$ cat src/rtl/panel_input_conditioner_if.sv
// Panel I/O bundle: raw buttons/switches in, conditioned pulses and switch value out.
// The master drives the raw inputs; the slave (conditioner) drives the conditioned outputs.
interface panel_input_conditioner_if #(
    parameter int SWITCH_WIDTH = 4
);
    logic                    btnExec;
    logic                    btnReset;
    logic [SWITCH_WIDTH-1:0] switches;
    logic                    execPulse;
    logic                    resetPulse;
    logic [SWITCH_WIDTH-1:0] inValue;
    logic                    inChanged;

    modport master (
        output btnExec, btnReset, switches,
        input  execPulse, resetPulse, inValue, inChanged
    );

    modport slave (
        input  btnExec, btnReset, switches,
        output execPulse, resetPulse, inValue, inChanged
    );
endinterface

$ cat src/rtl/panel_input_conditioner.sv
// Synchronises and debounces the panel buttons and switches, producing registered
// exec/reset pulses and a stable switch word for the processor controller.
module panel_input_conditioner #(
    parameter int DEBOUNCE_CYCLES = 65536,
    parameter int SYNC_STAGES     = 2,
    parameter int SWITCH_WIDTH    = 4
) (
    input  logic                      clock,
    input  logic                      reset,
    panel_input_conditioner_if.slave  pif
);

    localparam int RAW_W = SWITCH_WIDTH + 2;
    localparam int CNT_W = $clog2(DEBOUNCE_CYCLES);
    localparam logic [CNT_W-1:0] LAST = CNT_W'(DEBOUNCE_CYCLES - 1);
    localparam int BTN_EXEC  = 0;
    localparam int BTN_RESET = 1;

    typedef enum logic [1:0] {
        IDLE      = 2'd0,
        PRESS_CNT = 2'd1,
        HELD      = 2'd2,
        REL_CNT   = 2'd3
    } btn_state_e;

    function automatic logic [CNT_W-1:0] sat_inc(input logic [CNT_W-1:0] c);
        return (c == LAST) ? c : c + CNT_W'(1);
    endfunction

    // Synchroniser chains, one bit per raw input: {switches, btnReset, btnExec}
    logic [SYNC_STAGES-1:0][RAW_W-1:0] sync_q, sync_d;
    logic [RAW_W-1:0]                  s_word;
    logic [1:0]                        s_btn;
    logic [SWITCH_WIDTH-1:0]           s_sw;

    always_comb begin
        sync_d[0] = {pif.switches, pif.btnReset, pif.btnExec};
        for (int k = 1; k < SYNC_STAGES; k++) begin
            sync_d[k] = sync_q[k-1];
        end
    end

    assign s_word = sync_q[SYNC_STAGES-1];
    assign s_btn  = s_word[1:0];
    assign s_sw   = s_word[RAW_W-1:2];

    // Button FSMs: state register / next-state / output processes
    btn_state_e       state_q [2];
    btn_state_e       state_d [2];
    logic [CNT_W-1:0] cnt_q   [2];
    logic [CNT_W-1:0] cnt_d   [2];
    logic [1:0]       qual;
    logic             exec_pulse_q, exec_pulse_d;
    logic             reset_pulse_q, reset_pulse_d;

    always_comb begin
        for (int i = 0; i < 2; i++) begin
            state_d[i] = state_q[i];
            cnt_d[i]   = cnt_q[i];
            case (state_q[i])
                IDLE: begin
                    if (s_btn[i]) begin
                        state_d[i] = PRESS_CNT;
                        cnt_d[i]   = '0;
                    end
                end
                PRESS_CNT: begin
                    if (!s_btn[i]) begin
                        state_d[i] = IDLE;
                    end else if (cnt_q[i] == LAST) begin
                        state_d[i] = HELD;
                    end else begin
                        cnt_d[i] = sat_inc(cnt_q[i]);
                    end
                end
                HELD: begin
                    if (!s_btn[i]) begin
                        state_d[i] = REL_CNT;
                        cnt_d[i]   = '0;
                    end
                end
                REL_CNT: begin
                    if (s_btn[i]) begin
                        state_d[i] = HELD;
                    end else if (cnt_q[i] == LAST) begin
                        state_d[i] = IDLE;
                    end else begin
                        cnt_d[i] = sat_inc(cnt_q[i]);
                    end
                end
                default: begin
                    state_d[i] = IDLE;
                    cnt_d[i]   = '0;
                end
            endcase
        end
    end

    // A press qualifies on the PRESS_CNT -> HELD transition; reset wins a tie
    always_comb begin
        qual = '0;
        for (int i = 0; i < 2; i++) begin
            qual[i] = (state_q[i] == PRESS_CNT) && s_btn[i] && (cnt_q[i] == LAST);
        end
        reset_pulse_d = qual[BTN_RESET];
        exec_pulse_d  = qual[BTN_EXEC] && !qual[BTN_RESET];
    end

    // Switch word debounce with a single shared stability counter
    logic [SWITCH_WIDTH-1:0] sw_prev_q, sw_prev_d;
    logic [CNT_W-1:0]        sw_cnt_q, sw_cnt_d;
    logic [SWITCH_WIDTH-1:0] in_value_q, in_value_d;
    logic                    in_changed_q, in_changed_d;
    logic                    sw_stable;
    logic                    sw_commit;

    always_comb begin
        sw_stable    = (s_sw == sw_prev_q);
        sw_prev_d    = s_sw;
        sw_cnt_d     = sw_stable ? sat_inc(sw_cnt_q) : '0;
        sw_commit    = sw_stable && (sw_cnt_q == LAST) && (s_sw != in_value_q);
        in_value_d   = sw_commit ? s_sw : in_value_q;
        in_changed_d = sw_commit;
    end

    always_ff @(posedge clock) begin
        if (reset) begin
            sync_q        <= '0;
            for (int i = 0; i < 2; i++) begin
                state_q[i] <= IDLE;
                cnt_q[i]   <= '0;
            end
            exec_pulse_q  <= 1'b0;
            reset_pulse_q <= 1'b0;
            sw_prev_q     <= '0;
            sw_cnt_q      <= '0;
            in_value_q    <= '0;
            in_changed_q  <= 1'b0;
        end else begin
            sync_q        <= sync_d;
            for (int i = 0; i < 2; i++) begin
                state_q[i] <= state_d[i];
                cnt_q[i]   <= cnt_d[i];
            end
            exec_pulse_q  <= exec_pulse_d;
            reset_pulse_q <= reset_pulse_d;
            sw_prev_q     <= sw_prev_d;
            sw_cnt_q      <= sw_cnt_d;
            in_value_q    <= in_value_d;
            in_changed_q  <= in_changed_d;
        end
    end

    assign pif.execPulse  = exec_pulse_q;
    assign pif.resetPulse = reset_pulse_q;
    assign pif.inValue    = in_value_q;
    assign pif.inChanged  = in_changed_q;

endmodule

$ cat src/flat_wrapper.sv
// flat-port wrapper written by rule: the top's interface ports become plain ports
module panel_input_conditioner_flat 
#(
    parameter int DEBOUNCE_CYCLES = 65536,
    parameter int SYNC_STAGES     = 2,
    parameter int SWITCH_WIDTH    = 4
)
  (clock, reset, pif_btnExec, pif_btnReset, pif_switches, pif_execPulse, pif_resetPulse, pif_inValue, pif_inChanged);
  panel_input_conditioner_if #(.SWITCH_WIDTH(SWITCH_WIDTH)) pif_i ();
  input  logic clock;
  input  logic reset;
  input wire logic [$bits(pif_i.btnExec)-1:0] pif_btnExec;
  input wire logic [$bits(pif_i.btnReset)-1:0] pif_btnReset;
  input wire logic [$bits(pif_i.switches)-1:0] pif_switches;
  output wire logic [$bits(pif_i.execPulse)-1:0] pif_execPulse;
  output wire logic [$bits(pif_i.resetPulse)-1:0] pif_resetPulse;
  output wire logic [$bits(pif_i.inValue)-1:0] pif_inValue;
  output wire logic [$bits(pif_i.inChanged)-1:0] pif_inChanged;
  assign pif_i.btnExec = pif_btnExec;
  assign pif_i.btnReset = pif_btnReset;
  assign pif_i.switches = pif_switches;
  assign pif_execPulse = pif_i.execPulse;
  assign pif_resetPulse = pif_i.resetPulse;
  assign pif_inValue = pif_i.inValue;
  assign pif_inChanged = pif_i.inChanged;
  panel_input_conditioner #(.DEBOUNCE_CYCLES(DEBOUNCE_CYCLES), .SYNC_STAGES(SYNC_STAGES), .SWITCH_WIDTH(SWITCH_WIDTH)) u_core (.clock(clock), .reset(reset), .pif(pif_i));
endmodule
$ cat config.mk
export PLATFORM = ihp-sg13g2
export DESIGN_NAME = panel_input_conditioner_flat
export DESIGN_NICKNAME = d
export VERILOG_FILES = /design/src/rtl/panel_input_conditioner_if.sv /design/src/rtl/panel_input_conditioner.sv /design/src/flat_wrapper.sv
export SDC_FILE = /design/constraint.sdc
export NUM_CORES = 1
export LEC_CHECK = 0
export ABC_AREA = 0
export BUFFER_PORTS_ARGS = -buffer_cell sg13g2_buf_2
export CAP_MARGIN = 20
export CORE_UTILIZATION = 55
export CTS_CLUSTER_SIZE = 6
export DETAILED_ROUTE_END_ITERATION = 8
export PLACE_DENSITY = 0.75
export SYNTH_ARGS = -nofsm -noshare
export SYNTH_HDL_FRONTEND = slang
export SYNTH_SLANG_ARGS = --single-unit
$ cat constraint.sdc
create_clock -name clock -period 1.61 [get_ports clock]
set_clock_uncertainty 0.1 [all_clocks]
set_input_delay 0 -clock clock [delete_from_list [all_inputs] [get_ports clock]]
set_output_delay 0 -clock clock [all_outputs]
set_load 0.005 [all_outputs]
=== After elaboration in Yosys (flattened, before gate mapping) ===
Memory sizes are Yosys's and may differ from the RTL's.
Cells that the tools add are included.

* Memories: 2
* Register bits after elaboration: 39
* RAM bits: 36

* Reductions and logical operators: 11
* Add/sub/neg operators: 3
* Equality and inequality tests: 11
* Muxes and demuxes: 33
* Bitwise gates (word level): 5

{| class="wikitable"
|+ Memories
! name !! words !! bits a word !! rd ports !! clocked after memory_dff !! wr ports !! line !! text
|-
| u_core.cnt_q || 2 || 16 || 2 || 0 || 2 || panel_input_conditioner.sv:50 || <nowiki>logic [CNT_W-1:0] cnt_q [2];</nowiki>
|-
| u_core.state_q || 2 || 2 || 2 || 0 || 2 || panel_input_conditioner.sv:48 || <nowiki>btn_state_e state_q [2];</nowiki>
|}

{| class="wikitable"
|+ Operators by type and width
! kind !! count
|-
| 16-bit 2-to-1 mux || 12
|-
| 16-bit case mux with 4 select lines || 2
|-
| 16-bit by 1-bit adder with 16-bit output (second input constant) || 3
|-
| 16-bit == test (second input constant) || 3
|-
| 2-bit 2-to-1 mux || 14
|-
| 2-bit case mux with 4 select lines || 2
|-
| 2-bit == test (second input constant) || 4
|-
| 1-bit logical AND || 7
|-
| 2-bit by 1-bit == test with 1-bit output (second input constant) || 2
|-
| 4-bit == test || 1
|-
| 2-bit zero test || 2
|-
| 4-bit inequality test || 1
|-
| 1-bit bitwise OR || 4
|-
| 1-bit 2-to-1 mux || 3
|-
| 2-bit OR reduction || 1
|-
| 1-bit zero test || 1
|-
| 1-bit NOT || 1
|}

=== Logic depth before layout (Yosys ltp) ===
Gate-level depths: netlist of the first run.

* Word-level depth: 5
* Depth in mapped cells: 7

=== Least setup slack after synthesis of the first run ===
No wires, ideal clock.

* Path type: register to register
* From: register u_core.sw_cnt_q[1]
* To: register u_core.in_value_q[0], in the netlist u_core.pif.inValue[0]
* Slack: 0.278 ns
* Setup time: 0.118 ns
* Clock period less this slack: 1.332 ns
* Stages on the path, launching flop included: 5
* Data required time: 1.392 ns
* Buffers on the path: 0
* Arrival: 1.114 ns
* Cells stage by stage: dfrbpq_1 nand4_1 nor4_2 nand3_1 mux2_1

* Cells in the longest elaborated chain, start to end: 3

{| class="wikitable"
|+ Ends and longest elaborated chain
! item !! line !! text
|-
| start: declaration || panel_input_conditioner.sv:111 || <nowiki>logic [CNT_W-1:0] sw_cnt_q, sw_cnt_d;</nowiki>
|-
| start signal: assignment || panel_input_conditioner.sv:148 || <nowiki>sw_cnt_q <= sw_cnt_d;</nowiki>
|-
| 16-bit == test || panel_input_conditioner.sv:121 || <nowiki>sw_commit = sw_stable && (sw_cnt_q == LAST) && (s_sw != in_value_q);</nowiki>
|-
| 1-bit logical AND (2 in a row) || panel_input_conditioner.sv:121 ||
|-
| end signal: assignment || panel_input_conditioner.sv:149 || <nowiki>in_value_q <= in_value_d;</nowiki>
|-
| end: declaration || panel_input_conditioner.sv:112 || <nowiki>logic [SWITCH_WIDTH-1:0] in_value_q, in_value_d;</nowiki>
|}

Every way passes these cells.
A chain may end at the register's enable or synchronous reset.

==> flow_results.xml, run 1 <==
<?xml version="1.0" encoding="UTF-8"?>
<metrics>
  <group name="synth">
    <metric name="synthMuxAreaShare" unit="%">2.66</metric>
    <metric name="synth_warnings" unit="">1</metric>
    <metric name="fraction_of_the_mapped_netlist_area_in_compound_gates" unit="%">10.0</metric>
    <metric name="synth_cell_types" unit="">25</metric>
    <metric name="postSynthCellCount" unit="">402</metric>
    <metric name="synth_sequential_area_ratio" unit="%">53.9</metric>
    <metric name="synth.avg_cell_area" unit="um2">17.0</metric>
    <metric name="main_combinational_cell_family_by_area_after_synthesis" unit="">simple AND/OR/NAND/NOR gates</metric>
    <metric name="syn_area" unit="um2">6810</metric>
    <metric name="synth_simple_gate_area_share" unit="%">26.2</metric>
    <metric name="synthesis_stage_register_bit_count" unit="">75</metric>
    <metric name="synth_xor_xnor_area_share" unit="%">4.26</metric>
  </group>
  <group name="drt">
    <metric name="dr_total_vias" unit="">3034</metric>
    <metric name="route.detailed.drc" unit="">0</metric>
    <metric name="finalWirelength" unit="um">10100</metric>
    <metric name="avgRoutedWirePerCell" unit="um">19.0</metric>
    <metric name="drtPass1Iterations" unit="">4</metric>
    <metric name="dr.first_iter.drc_count" unit="">263</metric>
    <metric name="final_antenna_net_count" unit="">0</metric>
    <metric name="via_per_inst" unit="">5.70</metric>
  </group>
  <group name="final_layout">
    <metric name="syn_to_final_growth" unit="%">19.1</metric>
    <metric name="stdcell_area" unit="um2">8120</metric>
    <metric name="antenna-diode-count" unit="">0</metric>
    <metric name="final_layout_size_suffix_gt1_share" unit="%">6.39</metric>
    <metric name="num-nets-final" unit="">537</metric>
  </group>
  <group name="sta">
    <metric name="hold_ws" unit="ns">0.0901</metric>
    <metric name="tightestPinTransition" unit="ns">0.313</metric>
    <metric name="slew_violations" unit="">0</metric>
    <metric name="timing.final.setup_violations" unit="">0</metric>
    <metric name="layout_min_cycle_time" unit="ns">1.47</metric>
    <metric name="maxSlewHeadroom" unit="%">87.5</metric>
    <metric name="final_period_utilization" unit="%">91.1</metric>
    <metric name="final.setup.tns" unit="ns">0</metric>
    <metric name="number_of_max_fanout_violations_in_the_final_report" unit="">1</metric>
    <metric name="achievable-frequency" unit="MHz">681</metric>
    <metric name="setup_repair_after_global_routing_missed_its_margin" unit="">no</metric>
    <metric name="final.setup.worst_slack" unit="ns">0.143</metric>
    <metric name="timing_hold_violations_final" unit="">0</metric>
  </group>
  <group name="clock_tree">
    <metric name="cts_setup_buffers" unit="">0</metric>
    <metric name="worstSkewPairLatency" unit="ns">0.33</metric>
    <metric name="clk_pin_slew" unit="ns">0.03</metric>
    <metric name="cts_tree" unit="">built</metric>
    <metric name="cts-root-to-sink-buffers" unit="">2</metric>
    <metric name="cts-htree-levels" unit="">4</metric>
    <metric name="numClockSinks" unit="">75</metric>
    <metric name="cts-root-buf" unit="">sg13g2_buf_4</metric>
    <metric name="numCtsBuffers" unit="">17</metric>
  </group>
  <group name="floorplan">
    <metric name="core_outline_area" unit="um2">12200</metric>
    <metric name="width_of_the_die" unit="um">146</metric>
    <metric name="tapCellCount" unit="">0</metric>
    <metric name="die_boundary_height" unit="um">146</metric>
    <metric name="boundaryPins" unit="">15</metric>
    <metric name="rows" unit="">29</metric>
    <metric name="start_util" unit="%">56.1</metric>
    <metric name="die_area" unit="um2">21400</metric>
  </group>
  <group name="placement">
    <metric name="detailed_place.area" unit="um2">7570</metric>
    <metric name="pre_cts_ws" unit="ns">0.170</metric>
    <metric name="finalWeightedCongestion" unit="">0.457</metric>
    <metric name="place_hpwl" unit="um">7510</metric>
    <metric name="io_buffer_count" unit="">14</metric>
  </group>
  <group name="critical_path">
    <metric name="cp_max_fo" unit="">7</metric>
    <metric name="worst-endpoint-required" unit="ns">1.73</metric>
    <metric name="worstSetupEndpointType" unit="">flop</metric>
    <metric name="arrival" unit="ns">1.58</metric>
    <metric name="kind_of_start_point_of_the_critical_path" unit="">flop</metric>
    <metric name="type_of_the_worst_setup_path" unit="">reg2reg</metric>
  </group>
  <group name="global_routing">
    <metric name="grt.total_usage" unit="%">7.06</metric>
    <metric name="total_grt_overflow" unit="">0</metric>
    <metric name="grt_pass1_vias" unit="">3056</metric>
    <metric name="grt_pass1_wl" unit="um">17600</metric>
    <metric name="pin_count_of_the_biggest_net_entering_global_routing" unit="">17</metric>
    <metric name="antenna_violations_before_repair" unit="">0</metric>
  </group>
  <group name="outcome">
    <metric name="failed_checks" unit="">fanout limit</metric>
    <metric name="status" unit="">finished with violations</metric>
  </group>
  <group name="power">
    <metric name="p_leak" unit="nW">286</metric>
    <metric name="ir_drop" unit="mV">6.31</metric>
    <metric name="power.density" unit="nW/um2">481</metric>
  </group>
  <group name="run">
    <metric name="max-cap-violations" unit="">0</metric>
  </group>
  <group name="hold_path">
    <metric name="min-delay-path-class" unit="">in2reg</metric>
  </group>
</metrics>
## final timing paths
kind / from / slack, ns / cells past startpoint / end
max: u_core.cnt_q[0][20] / 0.14 / 6 / u_core.cnt_q[0][23]
min reg2reg: u_core.sync_d[6] / 0.16 / 1 / u_core.s_word[0]
max reg2reg: u_core.cnt_q[0][20] / 0.14 / 6 / u_core.cnt_q[0][23]
min: pif_btnExec / 0.09 / 3 / u_core.sync_d[6]
## Yosys cell counts (all sizes together)
library cell / instances / area (um2)
xnor2: 12 / 174
tiehi: 1 / 7.26
or4: 4 / 58.1
nor2b: 23 / 209
inv: 17 / 92.5
nand2: 30 / 218
dfrbpq: 75 / 3670
and3: 2 / 25.4
and4: 4 / 58.1
and2: 12 / 109
nand2b: 7 / 63.5
nor4: 12 / 152
nand3: 14 / 127
nor2: 35 / 254
a21o: 13 / 165
a21oi: 29 / 263
buf: 14 / 102
nand3b: 2 / 25.4
mux2: 10 / 181
o21ai: 28 / 254
xor2: 8 / 116
or2: 7 / 63.5
nand4: 18 / 196
nor3: 25 / 227
## cells in the final DEF (no fill, tap or decap)
cell	netlist	layout
sg13g2_nand3_1	14	14
sg13g2_a21o_1	13	13
sg13g2_nor2_1	35	35
sg13g2_xor2_1	8	8
sg13g2_a21oi_1	29	29
sg13g2_buf_4	0	1
sg13g2_nor4_2	2	2
sg13g2_dlygate4sd3_1	0	8
sg13g2_and3_1	2	2
sg13g2_nor3_1	25	25
sg13g2_buf_1	14	25
sg13g2_or2_1	7	7
sg13g2_o21ai_1	28	28
sg13g2_xnor2_1	12	12
sg13g2_mux2_1	10	10
sg13g2_and2_1	12	12
sg13g2_or4_1	4	4
sg13g2_nor4_1	10	10
sg13g2_buf_8	0	16
sg13g2_nand3b_1	2	2
sg13g2_nand2_1	30	30
sg13g2_dfrbpq_1	75	75
sg13g2_nor2b_1	23	23
sg13g2_nand2b_1	7	7
sg13g2_inv_1	17	22
sg13g2_buf_2	0	15
sg13g2_nand4_1	18	18
sg13g2_tiehi	1	75
sg13g2_and4_1	4	4
## layout make-up
class	count	area, um2
clock buffers	17	392
multi-input cells	295	2940
flip-flops and latches	75	3670
fillers	613	4040
inverters	17	92.5
tie cells	75	544
clock inverters	5	27.2
repair buffers	48	448
## metal layers
| layer | track usage (%) | routed length (um) | part of all wire, % |
|---|---|---|---|
| Metal2 | 18.9 | 5740 | 57 |
| Metal3 | 10.4 | 4160 | 41 |
| Metal4 | 0 | 219 | 2.2 |
| Metal5 | 0 | 0 | 0 |
## power by group
group | internal [mW] | total [mW] | switching [mW]
clock network | 0.757 | 1.23 | 0.475
logic | 0.0468 | 0.119 | 0.0717
registers | 2.54 | 2.55 | 0.00933
## registers in the layout, summed over array words and instances (netlist names)
name,flops
u_core.pif.inChanged,1
u_core.pif.execPulse,1
u_core.sync_d,6
u_core.cnt_q,32
u_core.sw_prev_q,4
u_core.sw_cnt_q,16
u_core.pif.resetPulse,1
u_core.s_word,6
u_core.pif.inValue,4
u_core.state_q,4
## worst max-delay path: stages, from the launching register on
cell	delay, ns
sg13g2_dfrbpq_1	0.23
sg13g2_and4_1	0.24
sg13g2_and3_1	0.19
sg13g2_a21oi_1	0.16
sg13g2_buf_1	0.18
sg13g2_o21ai_1	0.13
sg13g2_a21o_1	0.12
## per-stage QoR
stage               std cells  power (mW)  util [%]
floorplan                 476        2.65         -
global placement          502        2.68      62.3
detailed placement        502        2.68      62.3
CTS                       532        3.93      66.8
global route              532        4.05      66.8
finish                    532        3.90      66.8
## what timing repair did
item / in CTS / in global routing
hold buffers: 8 / 0
hold endpoints to repair: 18 / 0
resized for setup: 0 / 0
## cells by family after synthesis
group / count (synthesis)
AOI/OAI and AO/OA: 70
xor gates and xnor gates: 20
buffers and inverters: 31
DFF: 75
muxes: 10
other: 1
and+or+nand+nor: 195
(Power assumes the default switching activity.)
==> inputs of run 2 (changes only) <==
--- a/config.mk
+++ b/config.mk
@@ -12,6 +12,7 @@
 export CTS_CLUSTER_SIZE = 6
 export DETAILED_ROUTE_END_ITERATION = 8
 export PLACE_DENSITY = 0.75
+export RECOVER_POWER = 25
 export SYNTH_ARGS = -nofsm -noshare
 export SYNTH_HDL_FRONTEND = slang
 export SYNTH_SLANG_ARGS = --single-unit
==> run 2 against run 1 <==
Net effect:
- the flow still finishes with violations (fanout limit)
- combinational power is essentially flat
- non-clock buffer count is the same
- cell area shrank 0.20%
- critical path type unchanged
- critical endpoint unchanged
- highest routed layer unchanged
==> flow_results.xml, run 2 (same netlist as run 1, synthesis figures left out) <==
<?xml version="1.0" encoding="UTF-8"?>
<metrics>
  <group name="sta">
    <metric name="number_of_max_fanout_violations_in_the_final_report" unit="">1</metric>
    <metric name="maxSlewHeadroom" unit="%">87.5</metric>
    <metric name="final.setup.tns" unit="ns">0</metric>
    <metric name="slew_violations" unit="">0</metric>
    <metric name="layout_min_cycle_time" unit="ns">1.46</metric>
    <metric name="tightestPinTransition" unit="ns">0.314</metric>
    <metric name="final.setup.worst_slack" unit="ns">0.149</metric>
    <metric name="final_period_utilization" unit="%">90.7</metric>
    <metric name="setup_repair_after_global_routing_missed_its_margin" unit="">no</metric>
    <metric name="timing.final.setup_violations" unit="">0</metric>
    <metric name="achievable-frequency" unit="MHz">685</metric>
    <metric name="timing_hold_violations_final" unit="">0</metric>
  </group>
  <group name="global_routing">
    <metric name="grt.total_usage" unit="%">7.06</metric>
    <metric name="grt_pass1_wl" unit="um">17600</metric>
    <metric name="pin_count_of_the_biggest_net_entering_global_routing" unit="">17</metric>
    <metric name="total_grt_overflow" unit="">0</metric>
    <metric name="grt_pass1_vias" unit="">3056</metric>
    <metric name="antenna_violations_before_repair" unit="">0</metric>
  </group>
  <group name="power">
    <metric name="report.power.total" unit="mW">3.90</metric>
    <metric name="ir_drop" unit="mV">6.37</metric>
    <metric name="power.density" unit="nW/um2">482</metric>
    <metric name="p_leak" unit="nW">287</metric>
  </group>
  <group name="floorplan">
    <metric name="die_boundary_height" unit="um">146</metric>
    <metric name="rows" unit="">29</metric>
    <metric name="start_util" unit="%">56.1</metric>
    <metric name="die_area" unit="um2">21400</metric>
    <metric name="core_outline_area" unit="um2">12200</metric>
    <metric name="tapCellCount" unit="">0</metric>
    <metric name="boundaryPins" unit="">15</metric>
    <metric name="width_of_the_die" unit="um">146</metric>
  </group>
  <group name="critical_path">
    <metric name="worst_r2r_endpoint" unit="">u_core.cnt_q[0][23]</metric>
    <metric name="cp_max_fo" unit="">7</metric>
    <metric name="type_of_the_worst_setup_path" unit="">reg2reg</metric>
    <metric name="worstReg2RegStart" unit="">u_core.cnt_q[0][20]</metric>
    <metric name="worst-endpoint-required" unit="ns">1.73</metric>
    <metric name="kind_of_start_point_of_the_critical_path" unit="">flop</metric>
    <metric name="arrival" unit="ns">1.58</metric>
    <metric name="worstSetupEndpointType" unit="">flop</metric>
    <metric name="rr_worst_depth" unit="">6</metric>
    <metric name="ff2ff_setup_slack" unit="ns">0.15</metric>
  </group>
  <group name="outcome">
    <metric name="status" unit="">finished with violations</metric>
    <metric name="failed_checks" unit="">fanout limit</metric>
  </group>
  <group name="final_layout">
    <metric name="antenna-diode-count" unit="">0</metric>
    <metric name="reg.largest.list" unit="">u_core.cnt_q (32), u_core.sw_cnt_q (16)</metric>
    <metric name="final_layout_size_suffix_gt1_share" unit="%">4.70</metric>
    <metric name="largest_reg_flops" unit="">32</metric>
    <metric name="mostFrequentLayoutCells" unit="">75 x sg13g2_dfrbpq_1, 75 x sg13g2_tiehi, 35 x sg13g2_nor2_1</metric>
    <metric name="layout.core_utilization" unit="%">66.7</metric>
    <metric name="num-nets-final" unit="">537</metric>
    <metric name="largest_reg_by_ff_count" unit="">u_core.cnt_q</metric>
    <metric name="fillers" unit="">613</metric>
    <metric name="syn_to_final_growth" unit="%">18.9</metric>
  </group>
  <group name="clock_tree">
    <metric name="numCtsBuffers" unit="">17</metric>
    <metric name="cts_tree" unit="">built</metric>
    <metric name="cts_repair_resize_count" unit="">0</metric>
    <metric name="clk_pin_slew" unit="ns">0.03</metric>
    <metric name="worstSkewPairLatency" unit="ns">0.33</metric>
    <metric name="cts-root-to-sink-buffers" unit="">2</metric>
    <metric name="cts-htree-levels" unit="">4</metric>
    <metric name="cts-root-buf" unit="">sg13g2_buf_4</metric>
    <metric name="numClockSinks" unit="">75</metric>
    <metric name="cts_setup_buffers" unit="">0</metric>
  </group>
  <group name="drt">
    <metric name="dr_total_vias" unit="">3016</metric>
    <metric name="dr.first_iter.drc_count" unit="">269</metric>
    <metric name="detailroute.wirelength.metal4" unit="um">271</metric>
    <metric name="avgRoutedWirePerCell" unit="um">19.0</metric>
    <metric name="via_per_inst" unit="">5.67</metric>
    <metric name="finalWirelength" unit="um">10100</metric>
    <metric name="route.detailed.drc" unit="">0</metric>
    <metric name="drtPass1Iterations" unit="">4</metric>
    <metric name="final_antenna_net_count" unit="">0</metric>
    <metric name="metal3_wirelength" unit="um">4140</metric>
    <metric name="wirelength_metal2" unit="um">5680</metric>
  </group>
  <group name="placement">
    <metric name="place_hpwl" unit="um">7510</metric>
    <metric name="pre_cts_ws" unit="ns">0.170</metric>
    <metric name="finalWeightedCongestion" unit="">0.457</metric>
    <metric name="io_buffer_count" unit="">14</metric>
  </group>
  <group name="hold_path">
    <metric name="hold_critical_path_depth" unit="">3</metric>
    <metric name="hold_end" unit="">u_core.sync_d[6]</metric>
    <metric name="hold_start" unit="">pif_btnExec</metric>
    <metric name="min-delay-path-class" unit="">in2reg</metric>
  </group>
  <group name="run">
    <metric name="max-cap-violations" unit="">0</metric>
  </group>
</metrics>
-- run 2: changes by cell type in the layout (fill, tap and decap cells not counted) --
cell	previous run	this run
sg13g2_buf_2	15	6
sg13g2_buf_1	25	34
-- run 2: where the power goes --
part / total, mW / switching [mW] / internal, mW
clock: 1.23 / 0.475 / 0.757
sequential: 2.55 / 0.00931 / 2.54
combinational: 0.118 / 0.0714 / 0.0462
-- run 2: worst max-delay path by stage --
stage | start | endpoint | slack [ns] | cells past startpoint
after floorplan | u_core.sw_cnt_q[1] | u_core.pif.inValue[0] | 0.28 | 4
after global placement | u_core.cnt_q[0][20] | u_core.cnt_q[0][21] | 0.21 | 6
after detailed placement | u_core.cnt_q[0][20] | u_core.cnt_q[0][23] | 0.17 | 6
after CTS | u_core.cnt_q[0][20] | u_core.cnt_q[0][21] | 0.16 | 6
after global routing | u_core.cnt_q[0][21] | u_core.cnt_q[0][23] | 0.04 | 6
final | u_core.cnt_q[0][20] | u_core.cnt_q[0][23] | 0.15 | 6
-- run 2: critical path, stage by stage, from the launching register on --
cell             delay [ns]
sg13g2_dfrbpq_1        0.23
sg13g2_and4_1          0.24
sg13g2_and3_1          0.19
sg13g2_a21oi_1         0.16
sg13g2_buf_1           0.18
sg13g2_o21ai_1         0.12
sg13g2_a21o_1          0.12
-- run 2: area by class of cell --
class                   instances  area [um2]  area share, %
clock buffers                  17         392           4.84
clock inverters                 5        27.2          0.336
inverters                      17        92.5           1.14
multi-input cells             295        2940           36.3
flip-flops and latches         75        3670           45.4
tie cells                      75         544           6.72
repair buffers                 48         432           5.33
-- run 2: metrics by stage --
stage                     hold slack (ns)  instances  cell area [um2]
after floorplan                  -0.00987        476             7350
after global placement             0.0531        502             7570
after global routing               0.0724        532             8100
final                              0.0903        532             8100
after CTS                          0.0764        532             8120
after detailed placement           0.0554        502             7570
-- run 2: layer usage --
metal	up-vias	global-route usage, %	part of all wire, %
Metal5	-	0	0
Metal4	0	0	2.7
Metal3	58	10.4	41
Metal2	1312	18.9	56
Metal1	1646	-	-
-- run 2: timing repair --
| item | 4_1_cts | 5_1_grt |
|---|---|---|
| hold endpoints to repair | 18 | 0 |
| endpoints found under the setup margin | 0 | 0 |
| hold buffers | 8 | 0 |
==> inputs of run 3 (changes only) <==
--- a/config.mk
+++ b/config.mk
@@ -8,10 +8,9 @@
 export ABC_AREA = 0
 export BUFFER_PORTS_ARGS = -buffer_cell sg13g2_buf_2
 export CAP_MARGIN = 20
-export CORE_UTILIZATION = 55
+export CORE_UTILIZATION = 30
 export CTS_CLUSTER_SIZE = 6
 export DETAILED_ROUTE_END_ITERATION = 8
-export PLACE_DENSITY = 0.75
 export RECOVER_POWER = 25
 export SYNTH_ARGS = -nofsm -noshare
 export SYNTH_HDL_FRONTEND = slang
==> run 3 against run 2 <==
Net effect:
- the flow still finishes with violations (fanout limit)
- die area up 61%
- first-iteration DRC count down 55%
- power up 22%
- global-route usage down 2.6 points
- combinational power about the same
- sequential cell count unchanged
- routed wire length up 3.6%
- worst hold slack better by 0.047 ns
- clock power up 71%
- largest cell class unchanged
- largest power group unchanged
==> flow_results.xml, run 3 (same netlist as run 1, synthesis figures left out) <==
<?xml version="1.0" encoding="UTF-8"?>
<metrics>
  <group name="critical_path">
    <metric name="cp_max_fo" unit="">7</metric>
    <metric name="worstReg2RegStart" unit="">u_core.cnt_q[0][21]</metric>
    <metric name="worst-endpoint-required" unit="ns">1.69</metric>
    <metric name="worst_r2r_endpoint" unit="">u_core.cnt_q[0][23]</metric>
    <metric name="arrival" unit="ns">1.56</metric>
    <metric name="critical_path.max_stage_delay" unit="ns">0.24</metric>
    <metric name="rr_worst_depth" unit="">6</metric>
    <metric name="critPathSlowestCell" unit="">sg13g2_and4_1</metric>
    <metric name="type_of_the_worst_setup_path" unit="">reg2reg</metric>
    <metric name="ff2ff_setup_slack" unit="ns">0.12</metric>
    <metric name="crit_path_cell_trace" unit="">and4_1 -&gt; and3_1 -&gt; a21oi_1 -&gt; buf_1 -&gt; o21ai_1 -&gt; a21o_1</metric>
    <metric name="worstSetupEndpointType" unit="">flop</metric>
    <metric name="kind_of_start_point_of_the_critical_path" unit="">flop</metric>
  </group>
  <group name="drt">
    <metric name="drtPass1Iterations" unit="">5</metric>
    <metric name="route.detailed.drc" unit="">0</metric>
    <metric name="wirelength_metal2" unit="um">5620</metric>
    <metric name="route.top_layer_used" unit="">Metal5</metric>
    <metric name="via_per_inst" unit="">5.81</metric>
    <metric name="dr_total_vias" unit="">3104</metric>
    <metric name="finalWirelength" unit="um">10400</metric>
    <metric name="final_antenna_net_count" unit="">0</metric>
    <metric name="avgRoutedWirePerCell" unit="um">19.6</metric>
    <metric name="metal3_wirelength" unit="um">4470</metric>
    <metric name="detailroute.wirelength.metal4" unit="um">350</metric>
    <metric name="dr.first_iter.drc_count" unit="">122</metric>
  </group>
  <group name="clock_tree">
    <metric name="clk_pin_slew" unit="ns">0.03</metric>
    <metric name="cts_setup_buffers" unit="">0</metric>
    <metric name="cts_tree" unit="">built</metric>
    <metric name="cts_repair_resize_count" unit="">0</metric>
    <metric name="cts-htree-levels" unit="">4</metric>
    <metric name="numCtsBuffers" unit="">17</metric>
    <metric name="cts-root-to-sink-buffers" unit="">2</metric>
    <metric name="numClockSinks" unit="">75</metric>
    <metric name="cts-root-buf" unit="">sg13g2_buf_8</metric>
    <metric name="cts.hold.buffers_added" unit="">10</metric>
    <metric name="worstSkewPairLatency" unit="ns">0.29</metric>
  </group>
  <group name="floorplan">
    <metric name="core_outline_area" unit="um2">22100</metric>
    <metric name="start_util" unit="%">30.8</metric>
    <metric name="boundaryPins" unit="">15</metric>
    <metric name="width_of_the_die" unit="um">186</metric>
    <metric name="rows" unit="">39</metric>
    <metric name="die_area" unit="um2">34500</metric>
    <metric name="die_boundary_height" unit="um">186</metric>
    <metric name="tapCellCount" unit="">0</metric>
  </group>
  <group name="outcome">
    <metric name="status" unit="">finished with violations</metric>
    <metric name="failed_checks" unit="">fanout limit</metric>
  </group>
  <group name="global_routing">
    <metric name="total_grt_overflow" unit="">0</metric>
    <metric name="grt_pass1_vias" unit="">3053</metric>
    <metric name="pin_count_of_the_biggest_net_entering_global_routing" unit="">17</metric>
    <metric name="antenna_violations_before_repair" unit="">0</metric>
    <metric name="grt_pass1_wl" unit="um">17800</metric>
    <metric name="grt.total_usage" unit="%">4.49</metric>
  </group>
  <group name="hold_path">
    <metric name="min-delay-path-class" unit="">in2reg</metric>
    <metric name="hold_critical_path_depth" unit="">3</metric>
    <metric name="hold_start" unit="">pif_btnReset</metric>
    <metric name="hold_end" unit="">u_core.sync_d[7]</metric>
  </group>
  <group name="final_layout">
    <metric name="reg.largest.list" unit="">u_core.cnt_q (32), u_core.sw_cnt_q (16)</metric>
    <metric name="area_of_the_multi_input_gates" unit="um2">2940</metric>
    <metric name="syn_to_final_growth" unit="%">24.6</metric>
    <metric name="mostFrequentLayoutCells" unit="">75 x sg13g2_dfrbpq_1, 75 x sg13g2_tiehi, 35 x sg13g2_nor2_1</metric>
    <metric name="fillers" unit="">1387</metric>
    <metric name="regArea" unit="um2">3670</metric>
    <metric name="num-nets-final" unit="">539</metric>
    <metric name="largest_reg_flops" unit="">32</metric>
    <metric name="largest_reg_by_ff_count" unit="">u_core.cnt_q</metric>
    <metric name="final_layout_size_suffix_gt1_share" unit="%">4.68</metric>
    <metric name="antenna-diode-count" unit="">0</metric>
  </group>
  <group name="placement">
    <metric name="io_buffer_count" unit="">14</metric>
    <metric name="finalWeightedCongestion" unit="">0.460</metric>
    <metric name="place_hpwl" unit="um">7770</metric>
  </group>
  <group name="sta">
    <metric name="timing.final.setup_violations" unit="">0</metric>
    <metric name="number_of_max_fanout_violations_in_the_final_report" unit="">1</metric>
    <metric name="setup_repair_after_global_routing_missed_its_margin" unit="">no</metric>
    <metric name="tightestPinTransition" unit="ns">0.338</metric>
    <metric name="hold_ws" unit="ns">0.138</metric>
    <metric name="maxSlewHeadroom" unit="%">86.5</metric>
    <metric name="slew_violations" unit="">0</metric>
    <metric name="timing_hold_violations_final" unit="">0</metric>
    <metric name="final.setup.tns" unit="ns">0</metric>
    <metric name="layout_min_cycle_time" unit="ns">1.49</metric>
    <metric name="final_period_utilization" unit="%">92.4</metric>
    <metric name="achievable-frequency" unit="MHz">672</metric>
  </group>
  <group name="power">
    <metric name="power.density" unit="nW/um2">563</metric>
    <metric name="ir_drop" unit="mV">11.5</metric>
    <metric name="p_leak" unit="nW">895</metric>
  </group>
  <group name="run">
    <metric name="max-cap-violations" unit="">0</metric>
  </group>
</metrics>
run 3: changes by cell type in the layout (fill, tap and decap cells not counted):
| cell | previous run | this run |
|---|---|---|
| sg13g2_dlygate4sd3_1 | 8 | 10 |
| sg13g2_buf_16 | 0 | 16 |
| sg13g2_buf_4 | 1 | 0 |
| sg13g2_buf_8 | 16 | 1 |
run 3: layout make-up:
type                            count  area share (%)
Timing Repair Buffer               50            5.47
Multi-Input combinational cell    295            34.6
Clock inverter                      5           0.321
Tie cell                           75            6.41
Clock buffer                       17            8.82
Sequential cell                    75            43.3
Inverter                           17            1.09
run 3: worst max-delay path: cells and delay by family (launching register included):
| kind | cells | cell delay (ns) |
|---|---|---|
| buf+inv | 1 | 0.19 |
| compound gates | 3 | 0.44 |
| simple gates | 2 | 0.43 |
| flops | 1 | 0.21 |
run 3: metrics by stage:
stage | instances | worst slack, ns | power, mW | cell area (um2) | util, %
2_1_floorplan | 476 | 0.278 | 2.65 | 7350 | -
3_3_place_gp | 502 | 0.233 | 2.68 | 7570 | 34.2
3_5_place_dp | 502 | 0.180 | 2.68 | 7570 | 34.2
4_1_cts | 534 | 0.131 | 4.83 | 8510 | 38.4
5_1_grt | 534 | 0.0112 | 4.94 | 8490 | 38.3
6_report | 534 | 0.122 | 4.78 | 8490 | 38.3
run 3: how the worst max path moves through the flow:
| stage | startpoint | endpoint | slack, ns | cells after the start |
|---|---|---|---|---|
| floorplan | u_core.sw_cnt_q[1] | u_core.pif.inValue[0] | 0.28 | 4 |
| global placement | u_core.cnt_q[0][20] | u_core.cnt_q[0][23] | 0.23 | 6 |
| detailed placement | u_core.cnt_q[0][20] | u_core.cnt_q[0][23] | 0.18 | 6 |
| CTS | u_core.cnt_q[0][20] | u_core.cnt_q[0][23] | 0.13 | 6 |
| global route | u_core.cnt_q[0][20] | u_core.cnt_q[0][23] | 0.01 | 6 |
| finish | u_core.cnt_q[0][21] | u_core.cnt_q[0][23] | 0.12 | 6 |
run 3: routing by layer:
layer | up-vias | track usage (%)
Metal1 | 1650 | -
Metal2 | 1380 | 11.2
Metal3 | 72 | 7.13
Metal4 | 2 | 0
Metal5 | - | 0
run 3: power breakdown:
group | switching (mW) | internal [mW] | total, mW
clock | 0.609 | 1.49 | 2.10
sequential | 0.00968 | 2.55 | 2.56
combinational | 0.0724 | 0.0478 | 0.120
